**src/rtl/spi_slave.sv**
```systemverilog
`default_nettype none
// +------------------------------------------------------------------------+
// | Module   : spi_slave                                                   |
// | Purpose  : Oversampled SPI responder with single-entry RX/TX buffers.  |
// | Revision : 1.0                                                         |
// +------------------------------------------------------------------------+
module spi_slave #(
  parameter int DW          = 8,
  parameter int SYNC_STAGES = 2
) (
  input  logic          clk_in,
  input  logic          rstn_in,
  input  logic          spe_in,
  input  logic          cpol_in,
  input  logic          cpha_in,
  input  logic          lsbfe_in,
  input  logic          spie_in,
  input  logic          sptie_in,
  input  logic          errie_in,
  input  logic [DW-1:0] tx_data_in,
  input  logic          tx_wr_in,
  input  logic          rx_rd_in,
  output logic [DW-1:0] rx_data_out,
  output logic          spif_out,
  output logic          sptef_out,
  output logic          ovrf_out,
  output logic          irq_out,
  input  logic          sck_in,
  input  logic          ss_in,
  input  logic          mosi_in,
  output logic          miso_out,
  output logic          miso_oe_out
);

  localparam int c_CW = (DW > 1) ? $clog2(DW) : 1;

  typedef enum logic [1:0] {
    DISABLED = 2'd0,
    IDLE     = 2'd1,
    SHIFT    = 2'd2
  } state_t;

  state_t r_state;
  state_t w_state_next;

  logic [SYNC_STAGES-1:0] r_sck_sync;
  logic [SYNC_STAGES-1:0] r_ss_sync;
  logic [SYNC_STAGES-1:0] r_mosi_sync;
  logic                   r_sck_d;
  logic                   r_ss_d;

  logic [c_CW-1:0] r_bit_cnt;
  logic [DW-1:0]   r_tx_shift;
  logic [DW-1:0]   r_rx_shift;
  logic [DW-1:0]   r_tx_buf;
  logic [DW-1:0]   r_rx_data;
  logic            r_done;
  logic            r_spif;
  logic            r_sptef;
  logic            r_ovrf;
  logic            r_irq;

  logic w_sck, w_ss, w_mosi;
  logic w_sck_rise, w_sck_fall, w_ss_fall;
  logic w_lead, w_trail;
  logic w_shifting, w_sample, w_drive, w_load;

  always_ff @(posedge clk_in or negedge rstn_in) begin
    if (!rstn_in) begin
      r_sck_sync  <= '0;
      r_ss_sync   <= '1;
      r_mosi_sync <= '0;
      r_sck_d     <= 1'b0;
      r_ss_d      <= 1'b1;
    end else begin
      r_sck_sync  <= {r_sck_sync[SYNC_STAGES-2:0], sck_in};
      r_ss_sync   <= {r_ss_sync[SYNC_STAGES-2:0], ss_in};
      r_mosi_sync <= {r_mosi_sync[SYNC_STAGES-2:0], mosi_in};
      r_sck_d     <= r_sck_sync[SYNC_STAGES-1];
      r_ss_d      <= r_ss_sync[SYNC_STAGES-1];
    end
  end

  assign w_sck      = r_sck_sync[SYNC_STAGES-1];
  assign w_ss       = r_ss_sync[SYNC_STAGES-1];
  assign w_mosi     = r_mosi_sync[SYNC_STAGES-1];
  assign w_sck_rise = w_sck & ~r_sck_d;
  assign w_sck_fall = ~w_sck & r_sck_d;
  assign w_ss_fall  = ~w_ss & r_ss_d;
  assign w_lead     = cpol_in ? w_sck_fall : w_sck_rise;
  assign w_trail    = cpol_in ? w_sck_rise : w_sck_fall;

  // The shifting edge is ignored while bit_cnt==0 so the edge that precedes the
  // first sample (CPHA=1) or follows the last one (CPHA=0) never disturbs a fresh load.
  assign w_shifting = spe_in && (r_state == SHIFT) && !w_ss;
  assign w_sample   = w_shifting && (cpha_in ? w_trail : w_lead);
  assign w_drive    = w_shifting && (cpha_in ? w_lead : w_trail) && (r_bit_cnt != '0);
  assign w_load     = spe_in && (((r_state == IDLE) && w_ss_fall) ||
                                 ((r_state == SHIFT) && r_done && !w_ss));

  always_ff @(posedge clk_in or negedge rstn_in) begin
    if (!rstn_in) r_state <= DISABLED;
    else          r_state <= w_state_next;
  end

  always_comb begin
    w_state_next = r_state;
    case (r_state)
      DISABLED: if (spe_in)    w_state_next = IDLE;
      IDLE:     if (w_ss_fall) w_state_next = SHIFT;
      SHIFT:    if (w_ss)      w_state_next = IDLE;
      default:                 w_state_next = DISABLED;
    endcase
    if (!spe_in) w_state_next = DISABLED;
  end

  always_ff @(posedge clk_in or negedge rstn_in) begin
    if (!rstn_in) begin
      r_bit_cnt  <= '0;
      r_tx_shift <= '0;
      r_rx_shift <= '0;
      r_tx_buf   <= '0;
      r_rx_data  <= '0;
      r_done     <= 1'b0;
      r_spif     <= 1'b0;
      r_sptef    <= 1'b1;
      r_ovrf     <= 1'b0;
    end else if (!spe_in) begin
      r_bit_cnt  <= '0;
      r_tx_shift <= '0;
      r_rx_shift <= '0;
      r_done     <= 1'b0;
      r_spif     <= 1'b0;
      r_sptef    <= 1'b1;
      r_ovrf     <= 1'b0;
    end else begin
      r_done <= 1'b0;

      if (w_load) begin
        if (!r_sptef) begin
          r_tx_shift <= r_tx_buf;
          r_sptef    <= 1'b1;
        end else if (tx_wr_in) begin
          r_tx_shift <= tx_data_in;
        end else begin
          r_tx_shift <= '0;
        end
      end else begin
        if (tx_wr_in && r_sptef) begin
          r_tx_buf <= tx_data_in;
          r_sptef  <= 1'b0;
        end
        if (w_drive) begin
          r_tx_shift <= lsbfe_in ? {1'b0, r_tx_shift[DW-1:1]} : {r_tx_shift[DW-2:0], 1'b0};
        end
      end

      if (w_load) begin
        r_bit_cnt <= '0;
      end else if (w_sample) begin
        r_rx_shift <= lsbfe_in ? {w_mosi, r_rx_shift[DW-1:1]} : {r_rx_shift[DW-2:0], w_mosi};
        if (r_bit_cnt == c_CW'(DW-1)) begin
          r_bit_cnt <= '0;
          r_done    <= 1'b1;
        end else begin
          r_bit_cnt <= r_bit_cnt + 1'b1;
        end
      end

      // A read landing with completion frees the buffer for the new frame.
      if (r_done) begin
        if (!r_spif || rx_rd_in) begin
          r_rx_data <= r_rx_shift;
          r_spif    <= 1'b1;
          if (rx_rd_in) r_ovrf <= 1'b0;
        end else begin
          r_ovrf <= 1'b1;
        end
      end else if (rx_rd_in) begin
        r_spif <= 1'b0;
        r_ovrf <= 1'b0;
      end
    end
  end

  always_ff @(posedge clk_in or negedge rstn_in) begin
    if (!rstn_in) r_irq <= 1'b0;
    else          r_irq <= (r_spif & spie_in) | (r_sptef & sptie_in) | (r_ovrf & errie_in);
  end

  assign rx_data_out = r_rx_data;
  assign spif_out    = r_spif;
  assign sptef_out   = r_sptef;
  assign ovrf_out    = r_ovrf;
  assign irq_out     = r_irq;
  assign miso_out    = lsbfe_in ? r_tx_shift[0] : r_tx_shift[DW-1];
  assign miso_oe_out = (r_state == SHIFT);

endmodule
`default_nettype wire

```
**config.mk**
```make
export PLATFORM = ihp-sg13g2
export DESIGN_NAME = spi_slave
export DESIGN_NICKNAME = d
export VERILOG_FILES = /design/src/rtl/spi_slave.sv
export SDC_FILE = /design/constraint.sdc
export NUM_CORES = 1
export LEC_CHECK = 0
export ABC_AREA = 1
export BUFFER_PORTS_ARGS = -buffer_cell sg13g2_buf_2
export CORE_MARGIN = 17
export CORE_UTILIZATION = 50
export CTS_CLUSTER_DIAMETER = 120
export DETAILED_ROUTE_END_ITERATION = 7
export PLACE_DENSITY_LB_ADDON = 0.05
export REMOVE_ABC_BUFFERS = 1
export SYNTH_ARGS = -nofsm -noshare
export SYNTH_HDL_FRONTEND = slang
export SYNTH_SLANG_ARGS = --single-unit
```
**constraint.sdc**
```tcl
create_clock -name clk_in -period 1 [get_ports clk_in]
set_clock_uncertainty 0.15 [all_clocks]
set_input_delay 0.05 -clock clk_in [delete_from_list [all_inputs] [get_ports clk_in]]
set_output_delay 0.05 -clock clk_in [all_outputs]
set_load 0.01 [all_outputs]
```
* Yosys cells after proc, flatten, opt, wreduce, memory -nomap -nowiden *
Index checks and enable logic that the tools add are counted.

word-level totals
  register bits = 50
  input bits = 22
  output and inout port bits = 14
  logic and storage cells = 100

operators by class
  add/sub/neg operators = 1
  eq/ne operators = 12
  mux-type cells = 38
  bitwise operators = 12
  reductions and logical operators = 21

operators by type and width
  operator             count
  $mux 8               10
  $mux 1               20
  $mux 3               4
  $ne 3x1->1 const B   4
  $logic_and 1x1->1    10
  $and 1x1->1          6
  $mux 2               3
  $ne 3x2->1 const B   2
  $pmux 2 s3           1
  $reduce_and 2->1     3
  $reduce_and 3->1     2
  $not 1->1            4
  $add 3x1->3 const B  1
  $eq 3x3->1 const B   1
  $ne 3x3->1 const B   1
  $reduce_bool 3->1    1
  $eq 2x1->1 const B   1
  $eq 2x2->1 const B   1
  $logic_not 1->1      2
  $logic_not 2->1      1
  $logic_or 1x1->1     2
  $ne 2x1->1 const B   1
  $ne 2x2->1 const B   1
  $or 1x1->1           2

* Logic depth before layout (Yosys ltp) *
Gate-level depths: netlist (run 1).

  depth in word-level cells = 9
  mapped depth = 10
  depth with buffers taken out = 9

* Worst setup path before layout (run 1) *
OpenSTA, ideal clock, no wires.

  path type = reg-to-reg
  start = reg r_ss_sync[1]
  end = reg r_tx_shift[4]
  setup time = 0.118 ns
  data arrival time = 0.826 ns
  slack = -0.094 ns
  stages on the path, launching flop included = 10
  buffers on the path = 1
  clock period less this slack = 1.094 ns
  cells stage by stage = dfrbpq_1 nand2_1 nor3_2 nor2_1 nor2_2 inv_2 buf_4 o21ai_1 nand2_1 nand2_1

between the ends
  longest elaborated chain between the ends = 7

ends and longest elaborated chain
  item                    line  text
  start, declared         47    logic [SYNC_STAGES-1:0] r_ss_sync;
  start signal, assigned  77    r_ss_sync <= {r_ss_sync[SYNC_STAGES-2:0], ss_in};
  $not 1->1               89    assign w_ss_fall = ~w_ss & r_ss_d;
  $and 1x1->1             89
  $logic_and 1x1->1       98    assign w_load = spe_in && (((r_state == IDLE) && w_ss_fall) ||
  $logic_or 1x1->1        98
  $logic_and 1x1->1       98
  $mux 8                  139   if (w_load) begin
  $mux 8                  128   end else if (!spe_in) begin
  end signal, assigned    141   r_tx_shift <= r_tx_buf;
  end signal, assigned    144   r_tx_shift <= tx_data_in;
  end signal, assigned    154   r_tx_shift <= lsbfe_in ? {1'b0, r_tx_shift[DW-1:1]} : {r_tx_shift[DW-2:0], 1'b0};
  end, declared           53    logic [DW-1:0] r_tx_shift;

Parallel ways exist; a longest one is shown, timed or not.
A chain may end at the register's enable or synchronous reset.

* Final worst setup path (run 1) *
  start = reg r_sck_sync[1]
  end = reg r_rx_shift[6]

between the ends
  longest elaborated chain between the ends = 7

ends and longest elaborated chain
  item                                   line    text
  start, declared                        46      logic [SYNC_STAGES-1:0] r_sck_sync;
  start signal, assigned                 76      r_sck_sync <= {r_sck_sync[SYNC_STAGES-2:0], sck_in};
  $not 1->1                              88      assign w_sck_fall = ~w_sck & r_sck_d;
  $and 1x1->1                            88
  $mux 1 (on tied branches)              90, 91
  $mux 1 (*)                             96      assign w_sample = w_shifting && (cpha_in ? w_trail : w_lead);
  $logic_and 1x1->1 (*)                  96
  $ne 2x1->1 (no source line) (*)        n/a
  $reduce_and 2->1 (no source line) (*)  n/a
  end signal, assigned                   161     r_rx_shift <= lsbfe_in ? {w_mosi, r_rx_shift[DW-1:1]} : {r_rx_shift[DW-2:0], w_mosi};
  end, declared                          54      logic [DW-1:0] r_rx_shift;

Every way passes the cells marked *; elsewhere a longest branch is shown, timed or not.

==> results of run 1 <==
[per-layer routing]
metal   vias to the layer above  part of all wire
Metal5                        -                 0
Metal4                        0             0.024
Metal3                       33              0.42
Metal2                      875              0.55
Metal1                     1179                 -
[cells in the final DEF (no fill, tap or decap), types with 13 or more instances in the layout]
cell type      Yosys  layout
dfrbpq_1          50      45
buf_2              3      44
nand2_1           57      40
buf_1              6      39
nand3_1           29      29
inv_1             21      25
o21ai_1           25      25
nand2_2            4      21
dlygate4sd3_1      0      18
a21oi_1           16      15
buf_8              0      13
[cell families (layout without fill, tap and decap cells)]
group | count (synthesis) | after routing | synth area share
xor gates and xnor gates | 1 | 1 | 0.003327
AOI/OAI and AO/OA | 49 | 49 | 0.1051
and+or+nand+nor | 127 | 127 | 0.2453
muxes | 9 | 9 | 0.03742
buffers and inverters | 32 | 155 | 0.04740
DFF | 50 | 50 | 0.5614
[final cells by class]
| cell class | count | area [sq um] | area share |
|---|---|---|---|
| Sequential cell | 50 | 2459 | 0.4182 |
| Clock inverter | 6 | 32.66 | 0.005556 |
| Inverter | 22 | 128.8 | 0.02191 |
| Multi-Input combinational cell | 186 | 1787 | 0.3040 |
| Clock buffer | 9 | 130.6 | 0.02222 |
| Timing Repair Buffer | 118 | 1341 | 0.2281 |
[state kept, by name (all words and copies together) (netlist names)]
register	flops
ovrf_out	1
r_sck_d	1
r_ss_d	1
spif_out	1
r_sck_sync	2
r_ss_sync	2
r_tx_shift	8
r_tx_buf	8
r_bit_cnt	3
sptef_out	1
rx_data_out	8
irq_out	1
r_rx_shift	8
r_state	2
r_done	1
r_mosi_sync	2
[through the flow]
step | hold WS, ns | TNS, ns | instance area, sq um | power (uW) | util
global placement | -0.008849 | -3.508 | 5149 | 3358 | 0.6095
CTS | -0.01162 | -4.063 | 5724 | 4214 | 0.6776
finish | 0.03459 | -3.574 | 5879 | 4205 | 0.6959
global route | 0.04560 | -6.031 | 5879 | 4370 | 0.6959
detailed placement | -0.006948 | -3.437 | 5149 | 3364 | 0.6095
floorplan | -0.06777 | -6.441 | 4278 | 3136 | -
[worst max-delay path: stages, from the launching register on]
cell,delay [ns]
dfrbpq_2,0.21
inv_2,0.03
nand3_1,0.10
nand3_1,0.09
nand3_1,0.13
nand2_2,0.08
nand2_2,0.14
nand2_1,0.06
nand2_1,0.06
[path summary, 6_finish.rpt]
path | start | endpoint | slack [ns] | cells after the start
max in group asynchronous | rstn_in | r_state[0] | 0.14 | 3
worst min-delay path | spe_in | r_state[1] | 0.03 | 6
worst max-delay path | r_sck_sync[1] | r_rx_shift[6] | -0.17 | 8
min in group asynchronous | rstn_in | sptef_out | 0.27 | 2
worst min register to register | r_sck_sync[0] | r_sck_sync[1] | 0.05 | 0
worst max register to register | r_sck_sync[1] | r_rx_shift[6] | -0.17 | 8
[power by group through the flow]
stage / sequential [uW] / combinational, uW / clock [uW]
after floorplan: 2940 / 194 / 0
after global placement: 2950 / 406 / 0
after detailed placement: 2950 / 411 / 0
after CTS: 2920 / 475 / 816
after global routing: 2940 / 548 / 887
final: 2930 / 495 / 783
[repair_timing]
item | in CTS | in global routing
pin swaps | 14 | 19
gates resized for setup | 19 | 20
hold buffers | 19 | 0
setup buffers | 3 | 9
hold endpoints to repair | 24 | 0
endpoints found under the setup margin | 29 | 38
==> out/metrics.yaml, run 1 <==
port_buffers: 35
dp_cells: 345
drt_iter0_markers: 85
relSlewSlack: 0.9124
use_metal3: 0.1095
clock.fmax_ghz: 0.8558
dp_hpwl_mm: 5.754
p_per_area_mw_per_mm2: 715.2
wl_per_cell_microns: 20.09
io_pins: 36
area_delta_synth_final_pct: 34.72
dieArea_sq_mm: 0.01624
fin_crit_ns: 1.168
synth_top_area_frac: 0.5614
crit_required_ns: 0.97
start_util: 0.5165
synth_common_cells: "nand2_1 (57), dfrbpq_1 (50), nand3_1 (29)"
wl_metal2_mm: 4.339
worstPathArrival_ns: 1.13
period_share: 1.168
syn-cell-area_sq_mm: 0.004364
synth_top_cell_by_area: "dfrbpq_1"
detailedPlace.worstSlack_ns: -0.1708
dr.pass1.iters: 4
grt-ovfl-total: 0
cp-start-kind: "register"
finalSetupViolCount: 28
yosysUniqueCellTypes: 22
drt-total-wl_mm: 7.856
metal4_length_microns: 187
grt_pass1_wl_mm: 12.92
fillers: 422
worstMarginPinSlew_ns: 0.2196
cts_max_level: 3
ys_seq_area_frac: 0.5614
vias_per_cell: 5.338
grtUsagemetal2: 0.1846
clkTransAtPathRegs_ns: 0.05
peakVddDrop_uv: 9825
synth.most_common_cell: "nand2_1"
synth_area_leaders: "dfrbpq_1 (56%), nand2_1 (9.5%), nand3_1 (6.0%)"
n_tap_cell: 0
synth-seq-cells: 50
final_cells: 391
status: "finished with violations"
pwr-share-seq: 0.696
grt_pass1_vias: 2201
hp-class: "in -> reg"
grt_max_degree: 9
maxCapViolations: 0
num_antenna_cells: 0
synth_warnings: 1
drc: 0
top_usage_layer: "Metal2"
layout-drive-gt1-share: 0.2762
clkPwrFrac: 0.186
syn_inst: 268
clock_path_buffers: 2
p_sw_frac: 0.1681
hold_violations: 0
fp.dieW_microns: 127.4
clockRootBuffer: "buf_4"
vias: 2087
switchingPower_uw: 706.8
antenna_found_initial: 0
cts_tree: "built"
critPathKind: "reg -> reg"
violations: "setup timing"
synth-main-ff-cell: "dfrbpq_1"
leakagePower_uw: 0.1987
layout_setup_ws_ns: -0.1685
final_max_slew_viol_count: 0
drv_fanout: 0
path_max_fanout: 8
ant_nets: 0
use_metal4: 0
combPwrFrac: 0.118
avgSynthCellArea_sq_um: 16.28
rsz0062_at_grt: "yes"
core_sq_mm: 0.008448
final_net_count: 409
cts_made_buffers: 9
die_y_microns: 127.4
p_int_uw: 3498
cts.sinks: 50
rows: 24
clkLatencyLatePin_ns: 0.23
wl_metal3_mm: 3.328
gp_congestion: 0.4554
track_usage: 0.07132
end_kind: "register"
No activity file was read; power rests on OpenSTA's default activity.
==> run 2, diff against run 1 <==
ABC_AREA = unset   (was 1)
==> out/metrics.yaml, run 2 <==
post-route-util: 0.6879
ctsHoldBuffers: 18
reg2reg_slack_ns: -0.29
cts_max_level: 3
worstMarginPinSlew_ns: 0.2379
synth_warnings: 1
dieArea_sq_mm: 0.01580
n_tap_cell: 0
wl_metal3_mm: 3.008
path_max_fanout: 7
drt_iter0_markers: 136
final_max_slew_viol_count: 0
rows: 23
worstPathArrival_ns: 1.25
grt_pass1_vias: 1924
detailedPlace.worstSlack_ns: -0.2924
synth.most_common_cell: "dfrbpq_1"
cts.sinks: 50
wl_per_cell_microns: 24.84
synth-seq-cells: 50
critPathKind: "reg -> reg"
antenna_found_initial: 0
crit_required_ns: 0.97
crit_start: "r_state[1]"
relSlewSlack: 0.9051
start_util: 0.5304
area_delta_synth_final_pct: 29.68
cp-start-kind: "register"
port_buffers: 35
fp.dieW_microns: 125.7
peakVddDrop_uv: 4753
drc: 0
synth_top_cell_by_area: "dfrbpq_1"
max_stage_delay_ns: 0.20
vias_per_cell: 5.891
synth_top_area_frac: 0.5825
hp-class: "in -> reg"
cts_made_buffers: 9
grt_max_degree: 9
ys_seq_area_frac: 0.5825
wl_metal2_mm: 4.356
num_antenna_cells: 0
fin_crit_ns: 1.288
period_share: 1.288
io_pins: 36
r2r_cells: 7
final_net_count: 322
critPathMostFrequentCell: "o21ai_1"
mostFrequentLayoutCells: "buf_2 (45), dfrbpq_1 (45), mux2_1 (43)"
synth_common_cells: "dfrbpq_1 (50), mux2_1 (43), nor2b_1 (11), o21ai_1 (11), a22oi_1 (10)"
crit_chain: "nor2b_2, a22oi_1, o21ai_1, buf_2, buf_8, o21ai_1, mux2_1"
core_sq_mm: 0.007929
drt-total-wl_mm: 7.550
r2r-end: "r_tx_shift[4]"
dr.pass1.iters: 4
status: "finished with violations"
r2r-start: "r_state[1]"
syn_inst: 195
gp_congestion: 0.5033
clockRootBuffer: "buf_4"
die_y_microns: 125.7
clock.fmax_ghz: 0.7764
grt_pass1_wl_mm: 12.28
track_usage: 0.07016
clkLatencyLatePin_ns: 0.23
p_per_area_mw_per_mm2: 731.5
synth-main-ff-cell: "dfrbpq_1"
violations: "hold timing, setup timing"
cts_tree: "built"
syn-cell-area_sq_mm: 0.004206
endpoint: "r_tx_shift[4]"
clkTransAtPathRegs_ns: 0.05
drv_fanout: 0
leakagePower_uw: 0.1947
hold_violations: 1
metal4_length_microns: 185
grt-ovfl-total: 0
hold_start: "spe_in"
dp_hpwl_mm: 5.642
critical-path-slowest-cell: "dfrbpq_2"
ant_nets: 0
synth_area_leaders: "dfrbpq_1 (58%), mux2_1 (19%), or3_1 (2.7%)"
vias: 1791
clock_path_buffers: 2
rsz0062_at_grt: "yes"
finalSetupViolCount: 29
layout-drive-gt1-share: 0.2632
avgSynthCellArea_sq_um: 21.57
end_kind: "register"
finalHoldWorstSlack_ns: -0.07450
yosysUniqueCellTypes: 26
maxCapViolations: 0
layout_setup_ws_ns: -0.2881
-- run 2: worst min-delay path by stage --
stage	end	cells after the start
2_1_floorplan	r_mosi_sync[0]	0
3_3_place_gp	r_mosi_sync[0]	1
3_5_place_dp	r_sck_sync[0]	1
4_1_cts	r_state[1]	4
5_1_grt	r_state[1]	4
6_report	r_state[1]	4
-- run 2: repair_timing --
item                       4_1_cts  5_1_grt
gates resized for setup          7       15
setup buffers                    7        2
pin swaps                        6       10
setup endpoints to repair       30       39
cloned                           0        0
hold endpoints to repair        17        1
-- run 2: power breakdown --
| part | switching [uW] | internal (uW) |
|---|---|---|
| Combinational | 147 | 211 |
| Sequential | 38.3 | 2810 |
| Clock | 435 | 350 |
-- run 2: logic make-up (layout without fill, tap and decap cells) --
| family | count (synthesis) | after routing | synth area share |
|---|---|---|---|
| AND/OR/NAND/NOR | 49 | 49 | 0.1156 |
| buffers and inverters | 18 | 127 | 0.03020 |
| multiplexers | 43 | 43 | 0.1855 |
| AO/OA/AOI/OAI | 31 | 31 | 0.07239 |
| flip-flops | 50 | 50 | 0.5825 |
| XOR/XNOR | 4 | 4 | 0.01381 |
-- run 2: area by class of cell --
cell class | count | area (sq um)
fillers | 359 | 2475
multi-input cells | 127 | 1660
repair buffers | 103 | 1121
inverters | 9 | 50.80
clock inverters | 6 | 32.66
flip-flops and latches | 50 | 2459
clock buffers | 9 | 130.6
-- run 2: critical path, delay by kind of cell (launching register included) --
family | cells | cell delay (ns)
AOI/OAI and AO/OA | 3 | 0.36
buffers and inverters | 2 | 0.22
DFF | 1 | 0.20
muxes | 1 | 0.12
and+or+nand+nor | 1 | 0.12
-- run 2: through the flow --
step	instance area, sq um	cells	power (uW)	TNS, ns
CTS	5418	307	4002	-6.136
detailed placement	4895	268	3172	-5.671
finish	5454	304	3990	-6.169
global route	5454	304	4126	-7.925
floorplan	4128	186	3004	-15.60
global placement	4895	268	3154	-4.659
-- run 2: routing by layer --
metal,vias up,global-route usage,share of wire
Metal1,938,-,-
Metal2,814,0.1961,0.58
Metal3,39,0.09720,0.40
Metal4,0,0,0.025
Metal5,-,0,0
